[config.mk]
export PLATFORM = asap7
export DESIGN_NAME = q_update
export DESIGN_NICKNAME = d
export VERILOG_FILES = /design/src/rtl/q_fixed_pkg.sv /design/src/rtl/sm_fixed_conv.sv /design/src/rtl/q_update.sv
export SDC_FILE = /design/constraint.sdc
export NUM_CORES = 1
export LEC_CHECK = 0
export ABC_CLOCK_PERIOD_IN_PS = 870
export BUFFER_PORTS_ARGS = -buffer_cell BUFx2_ASAP7_75t_R
export CORE_ASPECT_RATIO = 1.2
export CORE_UTILIZATION = 60
export CORNER = WC
export CTS_BUF_LIST = BUFx8_ASAP7_75t_R
export DETAILED_ROUTE_END_ITERATION = 7
export GPL_ROUTABILITY_DRIVEN = 0
export HOLD_SLACK_MARGIN = 5.0
export PLACE_DENSITY_LB_ADDON = 0.12
export REMOVE_ABC_BUFFERS = 1
export SLEW_MARGIN = 20
export SYNTH_ARGS = -nofsm -noshare
export SYNTH_HDL_FRONTEND = slang
export SYNTH_SLANG_ARGS = --single-unit
[constraint.sdc]
# times in ps, capacitances in fF
create_clock -name CLK -period 870 [get_ports CLK]
set_input_delay 87 -clock CLK [delete_from_list [all_inputs] [get_ports CLK]]
set_output_delay 87 -clock CLK [all_outputs]
set_load 2 [all_outputs]
[src/rtl/q_fixed_pkg.sv]
// Fixed-point constants shared by the Q-learning update datapath:
// sign-magnitude Q-format, internal width, saturation limits and reward codes.
package q_fixed_pkg;
    localparam int Q_INT_W  = 4;
    localparam int Q_FRAC_W = 9;
    localparam int Q_W      = 1 + Q_INT_W + Q_FRAC_W;
    localparam int TC_W     = Q_W + 1;
    localparam int INT_W    = 18;
    localparam int SAT_MAX  = 8191;
    localparam int SAT_MIN  = -8191;

    localparam logic [Q_W-1:0] R_POS6 = 14'h0C00;
    localparam logic [Q_W-1:0] R_POS2 = 14'h0400;
    localparam logic [Q_W-1:0] R_NEG2 = 14'h2400;
endpackage

[src/rtl/sm_fixed_conv.sv]
// Sign-magnitude <-> two's-complement converter. ENCODE=0 decodes a Q-format
// word; ENCODE=1 saturates a wide two's-complement value and encodes it.
module sm_fixed_conv
    import q_fixed_pkg::*;
#(
    parameter bit ENCODE = 1'b0,
    parameter int IN_W   = Q_W,
    parameter int OUT_W  = TC_W
) (
    input  logic [IN_W-1:0]  val,
    output logic [OUT_W-1:0] res
);
    generate
        if (ENCODE) begin : g_enc
            localparam logic signed [IN_W-1:0] SAT_HI  = IN_W'(SAT_MAX);
            localparam logic signed [IN_W-1:0] SAT_LO  = IN_W'(SAT_MIN);
            localparam logic [Q_W-2:0]         MAG_MAX = (Q_W-1)'(SAT_MAX);
            logic signed [IN_W-1:0] sval_s;
            logic [Q_W-2:0]         mag_s;
            logic                   sign_s;

            // Clamp to the representable range; zero always encodes with a clear sign bit
            always_comb begin
                sval_s = $signed(val);
                sign_s = 1'b0;
                mag_s  = '0;
                if (sval_s > SAT_HI) begin
                    sign_s = 1'b0;
                    mag_s  = MAG_MAX;
                end else if (sval_s < SAT_LO) begin
                    sign_s = 1'b1;
                    mag_s  = MAG_MAX;
                end else if (sval_s[IN_W-1]) begin
                    sign_s = 1'b1;
                    mag_s  = (Q_W-1)'(-sval_s);
                end else begin
                    sign_s = 1'b0;
                    mag_s  = (Q_W-1)'(sval_s);
                end
                res = OUT_W'({sign_s, mag_s});
            end
        end else begin : g_dec
            logic [OUT_W-1:0] mag_s;

            // Negative zero naturally decodes to zero since -0 == 0
            always_comb begin
                mag_s = OUT_W'(val[Q_W-2:0]);
                if (val[Q_W-1]) begin
                    res = -mag_s;
                end else begin
                    res = mag_s;
                end
            end
        end
    endgenerate
endmodule

[src/rtl/q_update.sv]
// Three-stage Q-learning update: Q_new = Q_old + alpha*(R + gamma*Qmax - Q_old),
// with valid/ready flow control and a global stall when the output is blocked.
module q_update
    import q_fixed_pkg::*;
#(
    parameter int ALPHA_SH = 2,
    parameter int GAMMA_SH = 1
) (
    input  logic           CLK,
    input  logic           RST,
    input  logic           in_valid,
    output logic           in_ready,
    input  logic [Q_W-1:0] in_reward,
    input  logic [Q_W-1:0] in_q_old,
    input  logic [Q_W-1:0] in_q_next_max,
    input  logic [4:0]     in_idx,
    output logic           out_valid,
    input  logic           out_ready,
    output logic [Q_W-1:0] out_q_new,
    output logic [4:0]     out_idx
);
    logic stall_s;

    logic signed [TC_W-1:0]  r_tc_s, qo_tc_s, qm_tc_s;
    logic signed [INT_W-1:0] td_s, sum_s;
    logic [Q_W-1:0]          enc_s;

    logic                    v1_r, v2_r, v3_r;
    logic signed [TC_W-1:0]  r1_r, qo1_r, qm1_r, qo2_r;
    logic signed [INT_W-1:0] td2_r;
    logic [4:0]              idx1_r, idx2_r, idx3_r;
    logic [Q_W-1:0]          q3_r;

    assign stall_s   = v3_r & ~out_ready;
    assign in_ready  = ~stall_s;
    assign out_valid = v3_r;
    assign out_q_new = q3_r;
    assign out_idx   = idx3_r;

    sm_fixed_conv #(.ENCODE(1'b0), .IN_W(Q_W), .OUT_W(TC_W)) u_dec_r  (.val(in_reward),     .res(r_tc_s));
    sm_fixed_conv #(.ENCODE(1'b0), .IN_W(Q_W), .OUT_W(TC_W)) u_dec_qo (.val(in_q_old),      .res(qo_tc_s));
    sm_fixed_conv #(.ENCODE(1'b0), .IN_W(Q_W), .OUT_W(TC_W)) u_dec_qm (.val(in_q_next_max), .res(qm_tc_s));

    // 18 bits hold |R| + |Qmax| + |Q_old| < 3*8192 without overflow
    assign td_s  = INT_W'(r1_r) + INT_W'(qm1_r >>> GAMMA_SH) - INT_W'(qo1_r);
    assign sum_s = INT_W'(qo2_r) + (td2_r >>> ALPHA_SH);

    sm_fixed_conv #(.ENCODE(1'b1), .IN_W(INT_W), .OUT_W(Q_W)) u_enc (.val(sum_s), .res(enc_s));

    // Pipeline registers; everything freezes while the output is blocked
    always_ff @(posedge CLK or negedge RST) begin
        if (!RST) begin
            v1_r   <= 1'b0;
            v2_r   <= 1'b0;
            v3_r   <= 1'b0;
            r1_r   <= '0;
            qo1_r  <= '0;
            qm1_r  <= '0;
            qo2_r  <= '0;
            td2_r  <= '0;
            idx1_r <= 5'd0;
            idx2_r <= 5'd0;
            idx3_r <= 5'd0;
            q3_r   <= '0;
        end else if (!stall_s) begin
            v1_r <= in_valid;
            v2_r <= v1_r;
            v3_r <= v2_r;
            if (in_valid) begin
                r1_r   <= r_tc_s;
                qo1_r  <= qo_tc_s;
                qm1_r  <= qm_tc_s;
                idx1_r <= in_idx;
            end
            if (v1_r) begin
                td2_r  <= td_s;
                qo2_r  <= qo1_r;
                idx2_r <= idx1_r;
            end
            if (v2_r) begin
                q3_r   <= enc_s;
                idx3_r <= idx2_r;
            end
        end
    end
endmodule
==> impl_metrics.ini, run 1 <==
[clock_tree]
cts.clk_slew.worst_paths_ps = 28
ctsResizeCount = 0
cts_buffers = 9
cts.hold.buffers_added = 0
cts-root-to-sink-buffers = 2
clockRootBuffer = BUFx8_ASAP7_75t_R
clock_tree_from_tritoncts = done
clock-sinks = 102
cts.repair_timing.setup_buffer_count = 0
worstSkewPairLatency_ps = 81
h-tree-depth = 3

[sta]
timing.final.crit_share = 0.9529
max_slew_headroom = 0.2698
fmax_mhz = 1206
layout_setup_ws_ps = 40.97
slew_viol_final = 0
final-setup-viol-count = 0
finalClockSkew_ps = 7.730
worst_slew_pin_slew_ps = 233.7
fin_crit_ps = 829.0
unrepaired_setup_endpoints_after_global_routing = false
report.final.hold_viol_count = 0
fin_hold_ws_ps = 36.52

[worst_setup_path]
worstPathBufferInverterCount = 1
startpoint_type = flop
critPathKind = reg -> reg
critPathTopFamily = compound AO/OA/AOI/OAI gates
crit_arrival_ps = 901
critical_path.cell_chain = FAx1, AO21x1, AND2x2, FAx1, INVx1, MAJx2, OA21x2, OR5x1, AND4x1, AO211x2, OA211x2, NOR2x1, XNOR2x2, OA21x2
path_depth = 14
crit_path_max_incr_delay_ps = 129
critPathCaptureType = flop
worst_ep_required_time_ps = 942
worstPathMaxFanout = 5
rr_worst_depth = 14
timing.critical_path.slowest_stage_cell = FAx1_ASAP7_75t_R

[grt]
grt_start_max_net_pins = 55
grt_first_pass_wirelength_um = 2735
first_global_vias = 6232
global_route.usage.total = 0.08984
grt_overflow_total = 0

[yosys]
synth_seq_cells = 102
yosysUniqueCellTypes = 39
postSynth.topFlopCell = DFFASRHQNx1_ASAP7_75t_R
ys_warn_count = 1
syn-mean-instance-area_um2 = 0.1478
synth_seq_area_share = 0.3792
synth_largest_area_cell = DFFASRHQNx1_ASAP7_75t_R
syn_inst = 690
synth.cell_area_um2 = 102.0
ys_async_sr_fraction = 1.000
synth.top_cell.area_share = 0.3792
yosysMostFrequentCell = DFFASRHQNx1_ASAP7_75t_R
ys_top_cells_by_count = 102 x DFFASRHQNx1_ASAP7_75t_R, 82 x OA21x2_ASAP7_75t_R, 62 x NAND2x1_ASAP7_75t_R, 53 x INVx1_ASAP7_75t_R, 51 x XNOR2x2_ASAP7_75t_R
area_contributors_post_synth = DFFASRHQNx1_ASAP7_75t_R 38%, OA21x2_ASAP7_75t_R 8.2%, XNOR2x2_ASAP7_75t_R 8.0%, NAND2x1_ASAP7_75t_R 5.3%, XOR2x2_ASAP7_75t_R 4.7%

[placed_design]
dp.final_hpwl_um = 1283
placed_area_um2 = 112.8
dp_slack_ps = 32.66
port_buffers = 71

[route]
via_per_inst = 6.586
antenna_left = 0
num_vias = 6382
dr.pass1.iters = 4
wl_per_cell_um = 1.655
drt_drc_violations_left = 0
initialDrtViolationCount = 162
detail_route.wirelength_um = 1604

[power]
powerDensity_nw_per_um2 = 6980
power.ir.vdd_worst_mv = 2.278
design_power_w = 0.0008100
total_leakage_power_nw = 1030

[finish]
area_delta_synth_final_pct = 13.81
multi_input_comb_area_um2 = 58.57
finish.instance_area_um2 = 116.0
num_antenna_cells = 0
filler_cells = 873
layout.core_utilization = 0.6989
design.final.nets = 928
register_area_um2 = 38.67
share_of_final_layout_standard_cells_stronger_than_drive_strength_1 = 0.4197

[die]
die_w_um = 13.90
row_count = 52
floorplan.initialDensity = 0.6141
fp.dieArea_um2 = 226.3
boundaryPins = 72
design.core.area_um2 = 166.0
fp.dieH_um = 16.28

[worst_hold_path]
min_path_type = in -> reg
hold-path-cell-count = 2

[outcome]
run_status = complete, no violations

[flow_run]
cap_violations = 0
==> per-layer routing <==
| layer | vias up | global-route usage | wire length (um) |
|---|---|---|---|
| M6 | 0 | 0 | 0 |
| M2 | 3586 | 0.1853 | 571 |
| M1 | 2518 | - | - |
| M5 | 0 | 0.02210 | 43 |
| M3 | 241 | 0.2013 | 869 |
| M4 | 37 | 0.02715 | 119 |
| M7 | - | 0 | 0 |
==> cell usage in the layout, fill, tap and decap left out, types with 3 or more instances in the layout <==
cell | synthesis | routed
TIEHIx1_ASAP7_75t_R | 1 | 102
OR3x1_ASAP7_75t_R | 24 | 24
DFFASRHQNx1_ASAP7_75t_R | 102 | 102
BUFx2_ASAP7_75t_R | 25 | 79
INVx1_ASAP7_75t_R | 53 | 55
BUFx10_ASAP7_75t_R | 0 | 3
AND2x2_ASAP7_75t_R | 34 | 34
FAx1_ASAP7_75t_R | 17 | 17
OA21x2_ASAP7_75t_R | 82 | 82
MAJx2_ASAP7_75t_R | 21 | 21
OA22x2_ASAP7_75t_R | 5 | 5
AND3x1_ASAP7_75t_R | 14 | 14
XNOR2x2_ASAP7_75t_R | 51 | 51
AO21x1_ASAP7_75t_R | 41 | 41
OR2x2_ASAP7_75t_R | 21 | 21
OAI21x1_ASAP7_75t_R | 13 | 13
NAND2x1_ASAP7_75t_R | 62 | 62
AOI22x1_ASAP7_75t_R | 13 | 13
BUFx8_ASAP7_75t_R | 0 | 9
OA211x2_ASAP7_75t_R | 7 | 7
XOR2x2_ASAP7_75t_R | 30 | 30
NOR2x1_ASAP7_75t_R | 21 | 21
XNOR2x1_ASAP7_75t_R | 3 | 3
AOI21x1_ASAP7_75t_R | 22 | 22
OR5x1_ASAP7_75t_R | 3 | 3
==> kinds of logic (layout without fill, tap and decap cells) <==
kind of cell | after synthesis | after routing | share of synthesized area
buffers and inverters | 81 | 155 | 0.04605
xor gates and xnor gates | 84 | 84 | 0.1326
other | 1 | 102 | 0.0004290
and+or+nand+nor | 187 | 187 | 0.1656
adders and majority gates | 38 | 38 | 0.06106
AOI/OAI and AO/OA | 197 | 197 | 0.2151
DFF | 102 | 102 | 0.3792
==> power breakdown <==
group          internal (W)  leakage (nW)  switching (W)  total [W]
logic              0.000314           722       0.000228   0.000543
registers          0.000160           271      0.0000399   0.000201
clock network     0.0000301          37.1      0.0000365  0.0000666
==> path summary, 6_finish.rpt <==
path | startpoint | end | slack (ps)
setup reg to reg | r1_r[1]$_DFFE_PN0P_ | td2_r[15]$_DFFE_PN0P_ | 41
hold reg to reg | out_q_new[7]$_DFFE_PN0P_ | out_q_new[7]$_DFFE_PN0P_ | 83
hold / removal | in_idx[2] | idx1_r[2]$_DFFE_PN0P_ | 37
setup / recovery | r1_r[1]$_DFFE_PN0P_ | td2_r[15]$_DFFE_PN0P_ | 41
max in group asynchronous | RST | r1_r[9]$_DFFE_PN0P_ | 634
min in group asynchronous | RST | qo2_r[3]$_DFFE_PN0P_ | 38
==> cell type report <==
type	instances	area share
Tap cell	104	0.02613
Timing Repair Buffer	86	0.05956
Clock inverter	7	0.004398
Multi-Input combinational cell	506	0.5047
Tie cell	102	0.03845
Inverter	53	0.01998
Clock buffer	9	0.01357
Sequential cell	102	0.3332
==> sequential cells by signal, indices dropped and copies added (netlist names) <==
signal,cells
td2_r,15
out_q_new,14
qo1_r,14
qo2_r,14
r1_r,14
qm1_r,13
idx1_r,5
idx2_r,5
out_idx,5
out_valid,1
v1_r,1
v2_r,1
==> through the flow <==
stage          TNS, ps  instances
3_5_place_dp         0        946
4_1_cts              0        962
2_1_floorplan   -457.0        763
3_3_place_gp         0        946
6_report             0        969
5_1_grt              0        969
(Power assumes the default switching activity.)
==> run 2, diff against run 1 <==
--- a/config.mk
+++ b/config.mk
@@ -13,6 +13,7 @@
 export CTS_BUF_LIST = BUFx8_ASAP7_75t_R
 export DETAILED_ROUTE_END_ITERATION = 7
 export GPL_ROUTABILITY_DRIVEN = 0
+export GPL_TIMING_DRIVEN = 0
 export HOLD_SLACK_MARGIN = 5.0
 export PLACE_DENSITY_LB_ADDON = 0.12
 export REMOVE_ABC_BUFFERS = 1
==> run 2 against run 1 <==
Fmax decreased by 1.1%. Final cell count increased by 0.72%. Clock power up 7.2%. Flip-flop and latch count did not move. Sequential share of layout area is 0.49 points lower. Routed wire length increased by 1.1%. Worst setup slack worse by 9.5 ps. Power rose by 1.3%. Hold slack worse by 20 ps. Utilization increased by 1.0 points. Clock skew is 1.2 ps lower.
==> impl_metrics.ini, run 2 (same netlist as run 1, synthesis figures left out) <==
[sta]
finalClockSkew_ps = 6.519
fmax_mhz = 1193
slew_viol_final = 0
max_slew_headroom = 0.2555
timing.final.crit_share = 0.9639
final-setup-viol-count = 0
tns_ps = 0
report.final.hold_viol_count = 0
worst_slew_pin_slew_ps = 238.3
fin_crit_ps = 838.6

[power]
design_power_w = 0.0008206
powerDensity_nw_per_um2 = 6968
total_leakage_power_nw = 1055
power.ir.vdd_worst_mv = 2.407

[worst_setup_path]
critical_path.startpoint = qo2_r[0]$_DFFE_PN0P_
startpoint_type = flop
critPathKind = reg -> reg
crit_arrival_ps = 882
rr_worst_depth = 13
critPathCaptureType = flop
timing.rr.start = qo2_r[0]$_DFFE_PN0P_
worstPathMaxFanout = 13
worst_ep_required_time_ps = 914

[finish]
max_ffs_per_register = 15
design.final.nets = 935
share_of_final_layout_standard_cells_stronger_than_drive_strength_1 = 0.4266
mostFrequentLayoutCells = 102 x DFFASRHQNx1_ASAP7_75t_R, 102 x TIEHIx1_ASAP7_75t_R, 82 x OA21x2_ASAP7_75t_R
largest-register = td2_r
area_delta_synth_final_pct = 15.52
filler_cells = 872
num_antenna_cells = 0
layout.core_utilization = 0.7093
finish.instance_area_um2 = 117.8

[die]
fp.dieArea_um2 = 226.3
floorplan.initialDensity = 0.6141
fp.dieH_um = 16.28
die_w_um = 13.90
design.core.area_um2 = 166.0
row_count = 52
boundaryPins = 72

[clock_tree]
clockRootBuffer = BUFx8_ASAP7_75t_R
cts-root-to-sink-buffers = 2
clock_tree_from_tritoncts = done
h-tree-depth = 3
cts_buffers = 9
cts.clk_slew.worst_paths_ps = 32
clock-sinks = 102
worstSkewPairLatency_ps = 81
cts.hold.buffers_added = 0

[placed_design]
placed_area_um2 = 114.8
port_buffers = 71
dp.final_hpwl_um = 1311

[route]
wl_per_cell_um = 1.661
initialDrtViolationCount = 98
num_vias = 6387
antenna_left = 0
dr.pass1.iters = 3
drt_drc_violations_left = 0
via_per_inst = 6.544
detail_route.wirelength_um = 1621

[flow_run]
cap_violations = 0

[grt]
grt_start_max_net_pins = 42
first_global_vias = 6261
grt_overflow_total = 0
global_route.usage.total = 0.09152
grt_first_pass_wirelength_um = 2783

[outcome]
run_status = complete, no violations

[worst_hold_path]
min_path_type = in -> async
run 2: cell types whose count changed in the layout (fill, tap and decap cells not counted), sizes merged:
| cell | delta |
|---|---|
| INV | -2 |
| CKINVDC | +2 |
| BUF | +7 |
run 2: layout make-up:
| class | instances | area [um^2] | area share |
|---|---|---|---|
| Multi-Input combinational cell | 506 | 58.57 | 0.4973 |
| Sequential cell | 102 | 38.67 | 0.3283 |
| Timing Repair Buffer | 93 | 8.048 | 0.06833 |
| Tie cell | 102 | 4.461 | 0.03788 |
| Tap cell | 104 | 3.033 | 0.02575 |
| Inverter | 53 | 2.318 | 0.01968 |
| Clock buffer | 9 | 1.575 | 0.01337 |
| Clock inverter | 7 | 1.108 | 0.009408 |
run 2: power by group:
group	switching [W]	internal [W]
Combinational	0.000231	0.000317
Sequential	0.0000403	0.000160
Clock	0.0000398	0.0000316
run 2: worst paths after layout:
check                                       endpoint  slack [ps]
max                         out_q_new[7]$_DFFE_PN0P_          31
min                             qo2_r[0]$_DFFE_PN0P_          17
max reg2reg                 out_q_new[7]$_DFFE_PN0P_          31
min reg2reg                out_q_new[10]$_DFFE_PN0P_          82
max in group asynchronous      td2_r[12]$_DFFE_PN0P_         744
min in group CLK               idx1_r[0]$_DFFE_PN0P_          34
run 2: critical path: stages (launching register included):
cell,delay [ps]
DFFASRHQNx1_ASAP7_75t_R,105
OR2x2_ASAP7_75t_R,49
FAx1_ASAP7_75t_R,52
INVx1_ASAP7_75t_R,44
OA21x2_ASAP7_75t_R,46
AO221x1_ASAP7_75t_R,50
AO21x1_ASAP7_75t_R,45
OA21x2_ASAP7_75t_R,44
MAJx2_ASAP7_75t_R,44
MAJx2_ASAP7_75t_R,45
FAx1_ASAP7_75t_R,109
AND3x1_ASAP7_75t_R,40
AO32x2_ASAP7_75t_R,92
AOI22x1_ASAP7_75t_R,33
run 2: per-stage QoR:
step / setup WS, ps / instances / hold WS, ps
after floorplan: -35.36 / 763 / 58.75
final: 31.43 / 976 / 16.90
after detailed placement: -3.931 / 956 / 83.57
after global routing: -1.322 / 976 / 16.60
after global placement: -99.34 / 938 / 82.86
after CTS: 16.22 / 972 / 17.29
run 2: per-layer routing:
metal | track usage | share of wire | vias up | wire, um
M7 | 0 | 0 | - | 0
M6 | 0 | 0 | 0 | 0
M5 | 0.02046 | 0.027 | 0 | 44
M4 | 0.02786 | 0.078 | 39 | 126
M3 | 0.2048 | 0.55 | 236 | 892
M2 | 0.1907 | 0.34 | 3580 | 558
M1 | - | - | 2532 | -
run 2: what timing repair did:
item | CTS | global route
hold endpoints to repair | 0 | 0
setup endpoints to repair | 13 | 13
resized for setup | 1 | 0
setup buffers | 0 | 4
cloned | 0 | 0
==> run 3, diff against run 2 <==
--- a/config.mk
+++ b/config.mk
@@ -5,17 +5,19 @@
 export SDC_FILE = /design/constraint.sdc
 export NUM_CORES = 1
 export LEC_CHECK = 0
+export ABC_AREA = 1
 export ABC_CLOCK_PERIOD_IN_PS = 870
 export BUFFER_PORTS_ARGS = -buffer_cell BUFx2_ASAP7_75t_R
 export CORE_ASPECT_RATIO = 1.2
 export CORE_UTILIZATION = 60
 export CORNER = WC
 export CTS_BUF_LIST = BUFx8_ASAP7_75t_R
+export CTS_CLUSTER_DIAMETER = 10
 export DETAILED_ROUTE_END_ITERATION = 7
 export GPL_ROUTABILITY_DRIVEN = 0
 export GPL_TIMING_DRIVEN = 0
 export HOLD_SLACK_MARGIN = 5.0
-export PLACE_DENSITY_LB_ADDON = 0.12
+export PLACE_DENSITY = 0.87
 export REMOVE_ABC_BUFFERS = 1
 export SLEW_MARGIN = 20
 export SYNTH_ARGS = -nofsm -noshare
==> run 3 against run 2 <==
Combinational power is 16% higher. Area after synthesis is 11% higher. Critical path depth is 3 higher. First-iteration DRC count is 69% higher. Largest power group unchanged. Die area is 9.2% higher. Flip-flop and latch count stayed put. Clock-buffer cell count is 4 higher. Utilization is 0.96 points lower. Register-to-register slack better by 9.7 ps. Power is 12% higher.
==> impl_metrics.ini, run 3 <==
[outcome]
run_status = complete, no violations

[placed_design]
port_buffers = 71
dp.final_hpwl_um = 1465
post-place-cells = 1134

[worst_setup_path]
startpoint_type = flop
critPathKind = reg -> reg
worstPathMaxFanout = 8
crit_arrival_ps = 879
r2r_end = out_q_new[11]$_DFFE_PN0P_
worst_ep_required_time_ps = 920
timing.rr.start = qo2_r[2]$_DFFE_PN0P_
critPathCaptureType = flop
rr_worst_depth = 16
setup_slack_of_the_most_critical_reg_to_reg_path_ps = 41

[yosys]
synth.cell_area_um2 = 112.8
syn_inst = 854
ys_top_cells_by_count = 145 x NOR2x1_ASAP7_75t_R, 119 x INVx1_ASAP7_75t_R, 102 x DFFASRHQNx1_ASAP7_75t_R, 93 x AO21x1_ASAP7_75t_R
synth_seq_cells = 102
yosysUniqueCellTypes = 34
syn-mean-instance-area_um2 = 0.1321
ys_warn_count = 1
area_contributors_post_synth = DFFASRHQNx1_ASAP7_75t_R 34%, NOR2x1_ASAP7_75t_R 11%, XOR2x2_ASAP7_75t_R 9.2%, AO21x1_ASAP7_75t_R 7.2%, NAND2x1_ASAP7_75t_R 5.0%
synth_largest_area_cell = DFFASRHQNx1_ASAP7_75t_R
yosysMostFrequentCell = NOR2x1_ASAP7_75t_R
postSynth.topFlopCell = DFFASRHQNx1_ASAP7_75t_R
ys_async_sr_fraction = 1.000
synth_seq_area_share = 0.3426
synth.top_cell.area_share = 0.3426

[clock_tree]
worstSkewPairLatency_ps = 80
ctsResizeCount = 0
cts.hold.buffers_added = 0
cts-root-to-sink-buffers = 2
clock_tree_from_tritoncts = done
cts_buffers = 9
cts.clk_slew.worst_paths_ps = 30
h-tree-depth = 3
cts.repair_timing.setup_buffer_count = 0
clock-sinks = 102
clockRootBuffer = BUFx8_ASAP7_75t_R

[sta]
slew_viol_final = 0
unrepaired_setup_endpoints_after_global_routing = false
timing.final.crit_share = 0.9527
fmax_mhz = 1206
tns_ps = 0
fin_crit_ps = 828.9
final-setup-viol-count = 0
max_slew_headroom = 0.4259
report.final.hold_viol_count = 0
worst_slew_pin_slew_ps = 183.7
finalClockSkew_ps = 6.597

[finish]
num_antenna_cells = 0
max_ffs_per_register = 15
design.final.nets = 1104
share_of_final_layout_standard_cells_stronger_than_drive_strength_1 = 0.2469
mostFrequentLayoutCells = 145 x NOR2x1_ASAP7_75t_R, 119 x INVx1_ASAP7_75t_R, 102 x DFFASRHQNx1_ASAP7_75t_R, 102 x TIEHIx1_ASAP7_75t_R, 93 x AO21x1_ASAP7_75t_R
largest-register = td2_r
mostFrequentLayoutCell = NOR2x1_ASAP7_75t_R
area_delta_synth_final_pct = 14.86
layoutNonFillerInstCount = 1151

[route]
via_per_inst = 6.144
detail_route.wirelength_um = 1723
wl_per_cell_um = 1.497
initialDrtViolationCount = 166
drt_drc_violations_left = 0
dr.pass1.iters = 3
antenna_left = 0
wl_m2_um = 583
num_vias = 7072
m4_wirelength_um = 117
routed-wl-m3_um = 976

[grt]
first_global_vias = 6950
grt_overflow_total = 0
grt_first_pass_wirelength_um = 2986
grt_start_max_net_pins = 41
global_route.usage.total = 0.09042

[die]
design.core.area_um2 = 185.2
fp.dieH_um = 17.02
row_count = 55
fp.dieArea_um2 = 247.2
boundaryPins = 72
floorplan.initialDensity = 0.6092
die_w_um = 14.52

[power]
total_leakage_power_nw = 1159
powerDensity_nw_per_um2 = 7087
design_power_w = 0.0009186
power.ir.vdd_worst_mv = 2.379

[flow_run]
cap_violations = 0

[worst_hold_path]
min_path_type = in -> async
## run 3: logic make-up after synthesis
logic type / after synthesis / synth area share
buffers and inverters: 149 / 0.06822
adder cells (fa/ha/maj): 17 / 0.03075
XOR/XNOR: 93 / 0.1323
AO/OA/AOI/OAI: 196 / 0.1793
AND/OR/NAND/NOR: 296 / 0.2464
flip-flops: 102 / 0.3426
other: 1 / 0.0003876
## run 3: critical path, cell delays in order (launching register included)
cell and delay (ps):
DFFASRHQNx1_ASAP7_75t_R 141, XOR2x1_ASAP7_75t_R 72, NAND2x1_ASAP7_75t_R 52, NOR2x1_ASAP7_75t_R 36
NAND3x1_ASAP7_75t_R 36, AO21x1_ASAP7_75t_R 40, OA211x2_ASAP7_75t_R 38, OA22x2_ASAP7_75t_R 36
FAx1_ASAP7_75t_R 55, BUFx3_ASAP7_75t_R 56, BUFx3_ASAP7_75t_R 36, INVx1_ASAP7_75t_R 65
AND2x2_ASAP7_75t_R 54, INVx1_ASAP7_75t_R 17, NAND3x1_ASAP7_75t_R 26, NAND2x1_ASAP7_75t_R 17
AOI21x1_ASAP7_75t_R 18
## run 3: layout make-up
type / instances / area [um^2]
Clock buffer: 13 / 2.274
Multi-Input combinational cell: 602 / 66.44
Tap cell: 110 / 3.208
Timing Repair Buffer: 98 / 8.938
Fill cell: 925 / 55.62
Sequential cell: 102 / 38.67
Inverter: 121 / 5.322
Tie cell: 102 / 4.461
Clock inverter: 3 / 0.3062
## run 3: worst max-delay path by stage
| stage | from | to | slack (ps) | depth (start not counted) |
|---|---|---|---|---|
| after floorplan | out_valid$_DFFE_PN0N_ | qm1_r[13]$_DFFE_PN0P_ | 52 | 4 |
| after global placement | out_ready | qm1_r[13]$_DFFE_PN0P_ | -128 | 5 |
| after detailed placement | qo2_r[0]$_DFFE_PN0P_ | out_q_new[11]$_DFFE_PN0P_ | 40 | 15 |
| after CTS | qo2_r[2]$_DFFE_PN0P_ | out_q_new[11]$_DFFE_PN0P_ | 35 | 16 |
| after global routing | qo2_r[0]$_DFFE_PN0P_ | out_q_new[11]$_DFFE_PN0P_ | 8 | 15 |
| final | qo2_r[2]$_DFFE_PN0P_ | out_q_new[11]$_DFFE_PN0P_ | 41 | 16 |
## run 3: routing by layer
metal,vias up,track usage,part of all wire
M1,2904,-,-
M2,3864,0.1802,0.34
M3,264,0.2120,0.57
M4,40,0.02067,0.068
M5,0,0.02345,0.027
M6,0,0,0
M7,-,0,0
## run 3: through the flow
| step | util | hold WS, ps | area (um^2) | setup slack [ps] |
|---|---|---|---|---|
| after global placement | 0.6655 | 84.54 | 123.3 | -128.2 |
| after global routing | 0.6997 | 26.81 | 129.6 | 7.805 |
| after detailed placement | 0.6854 | 85.43 | 127.0 | 40.42 |
| final | 0.6997 | 28.44 | 129.6 | 41.14 |
| after floorplan | - | 58.75 | 114.9 | 51.68 |
| after CTS | 0.6993 | 5.262 | 129.5 | 35.31 |
## run 3: power breakdown
part           switching (W)  internal [W]   total, W  leakage [nW]
Combinational       0.000330      0.000306   0.000637           866
Sequential         0.0000451      0.000157   0.000203           245
Clock              0.0000376     0.0000414  0.0000791          48.2
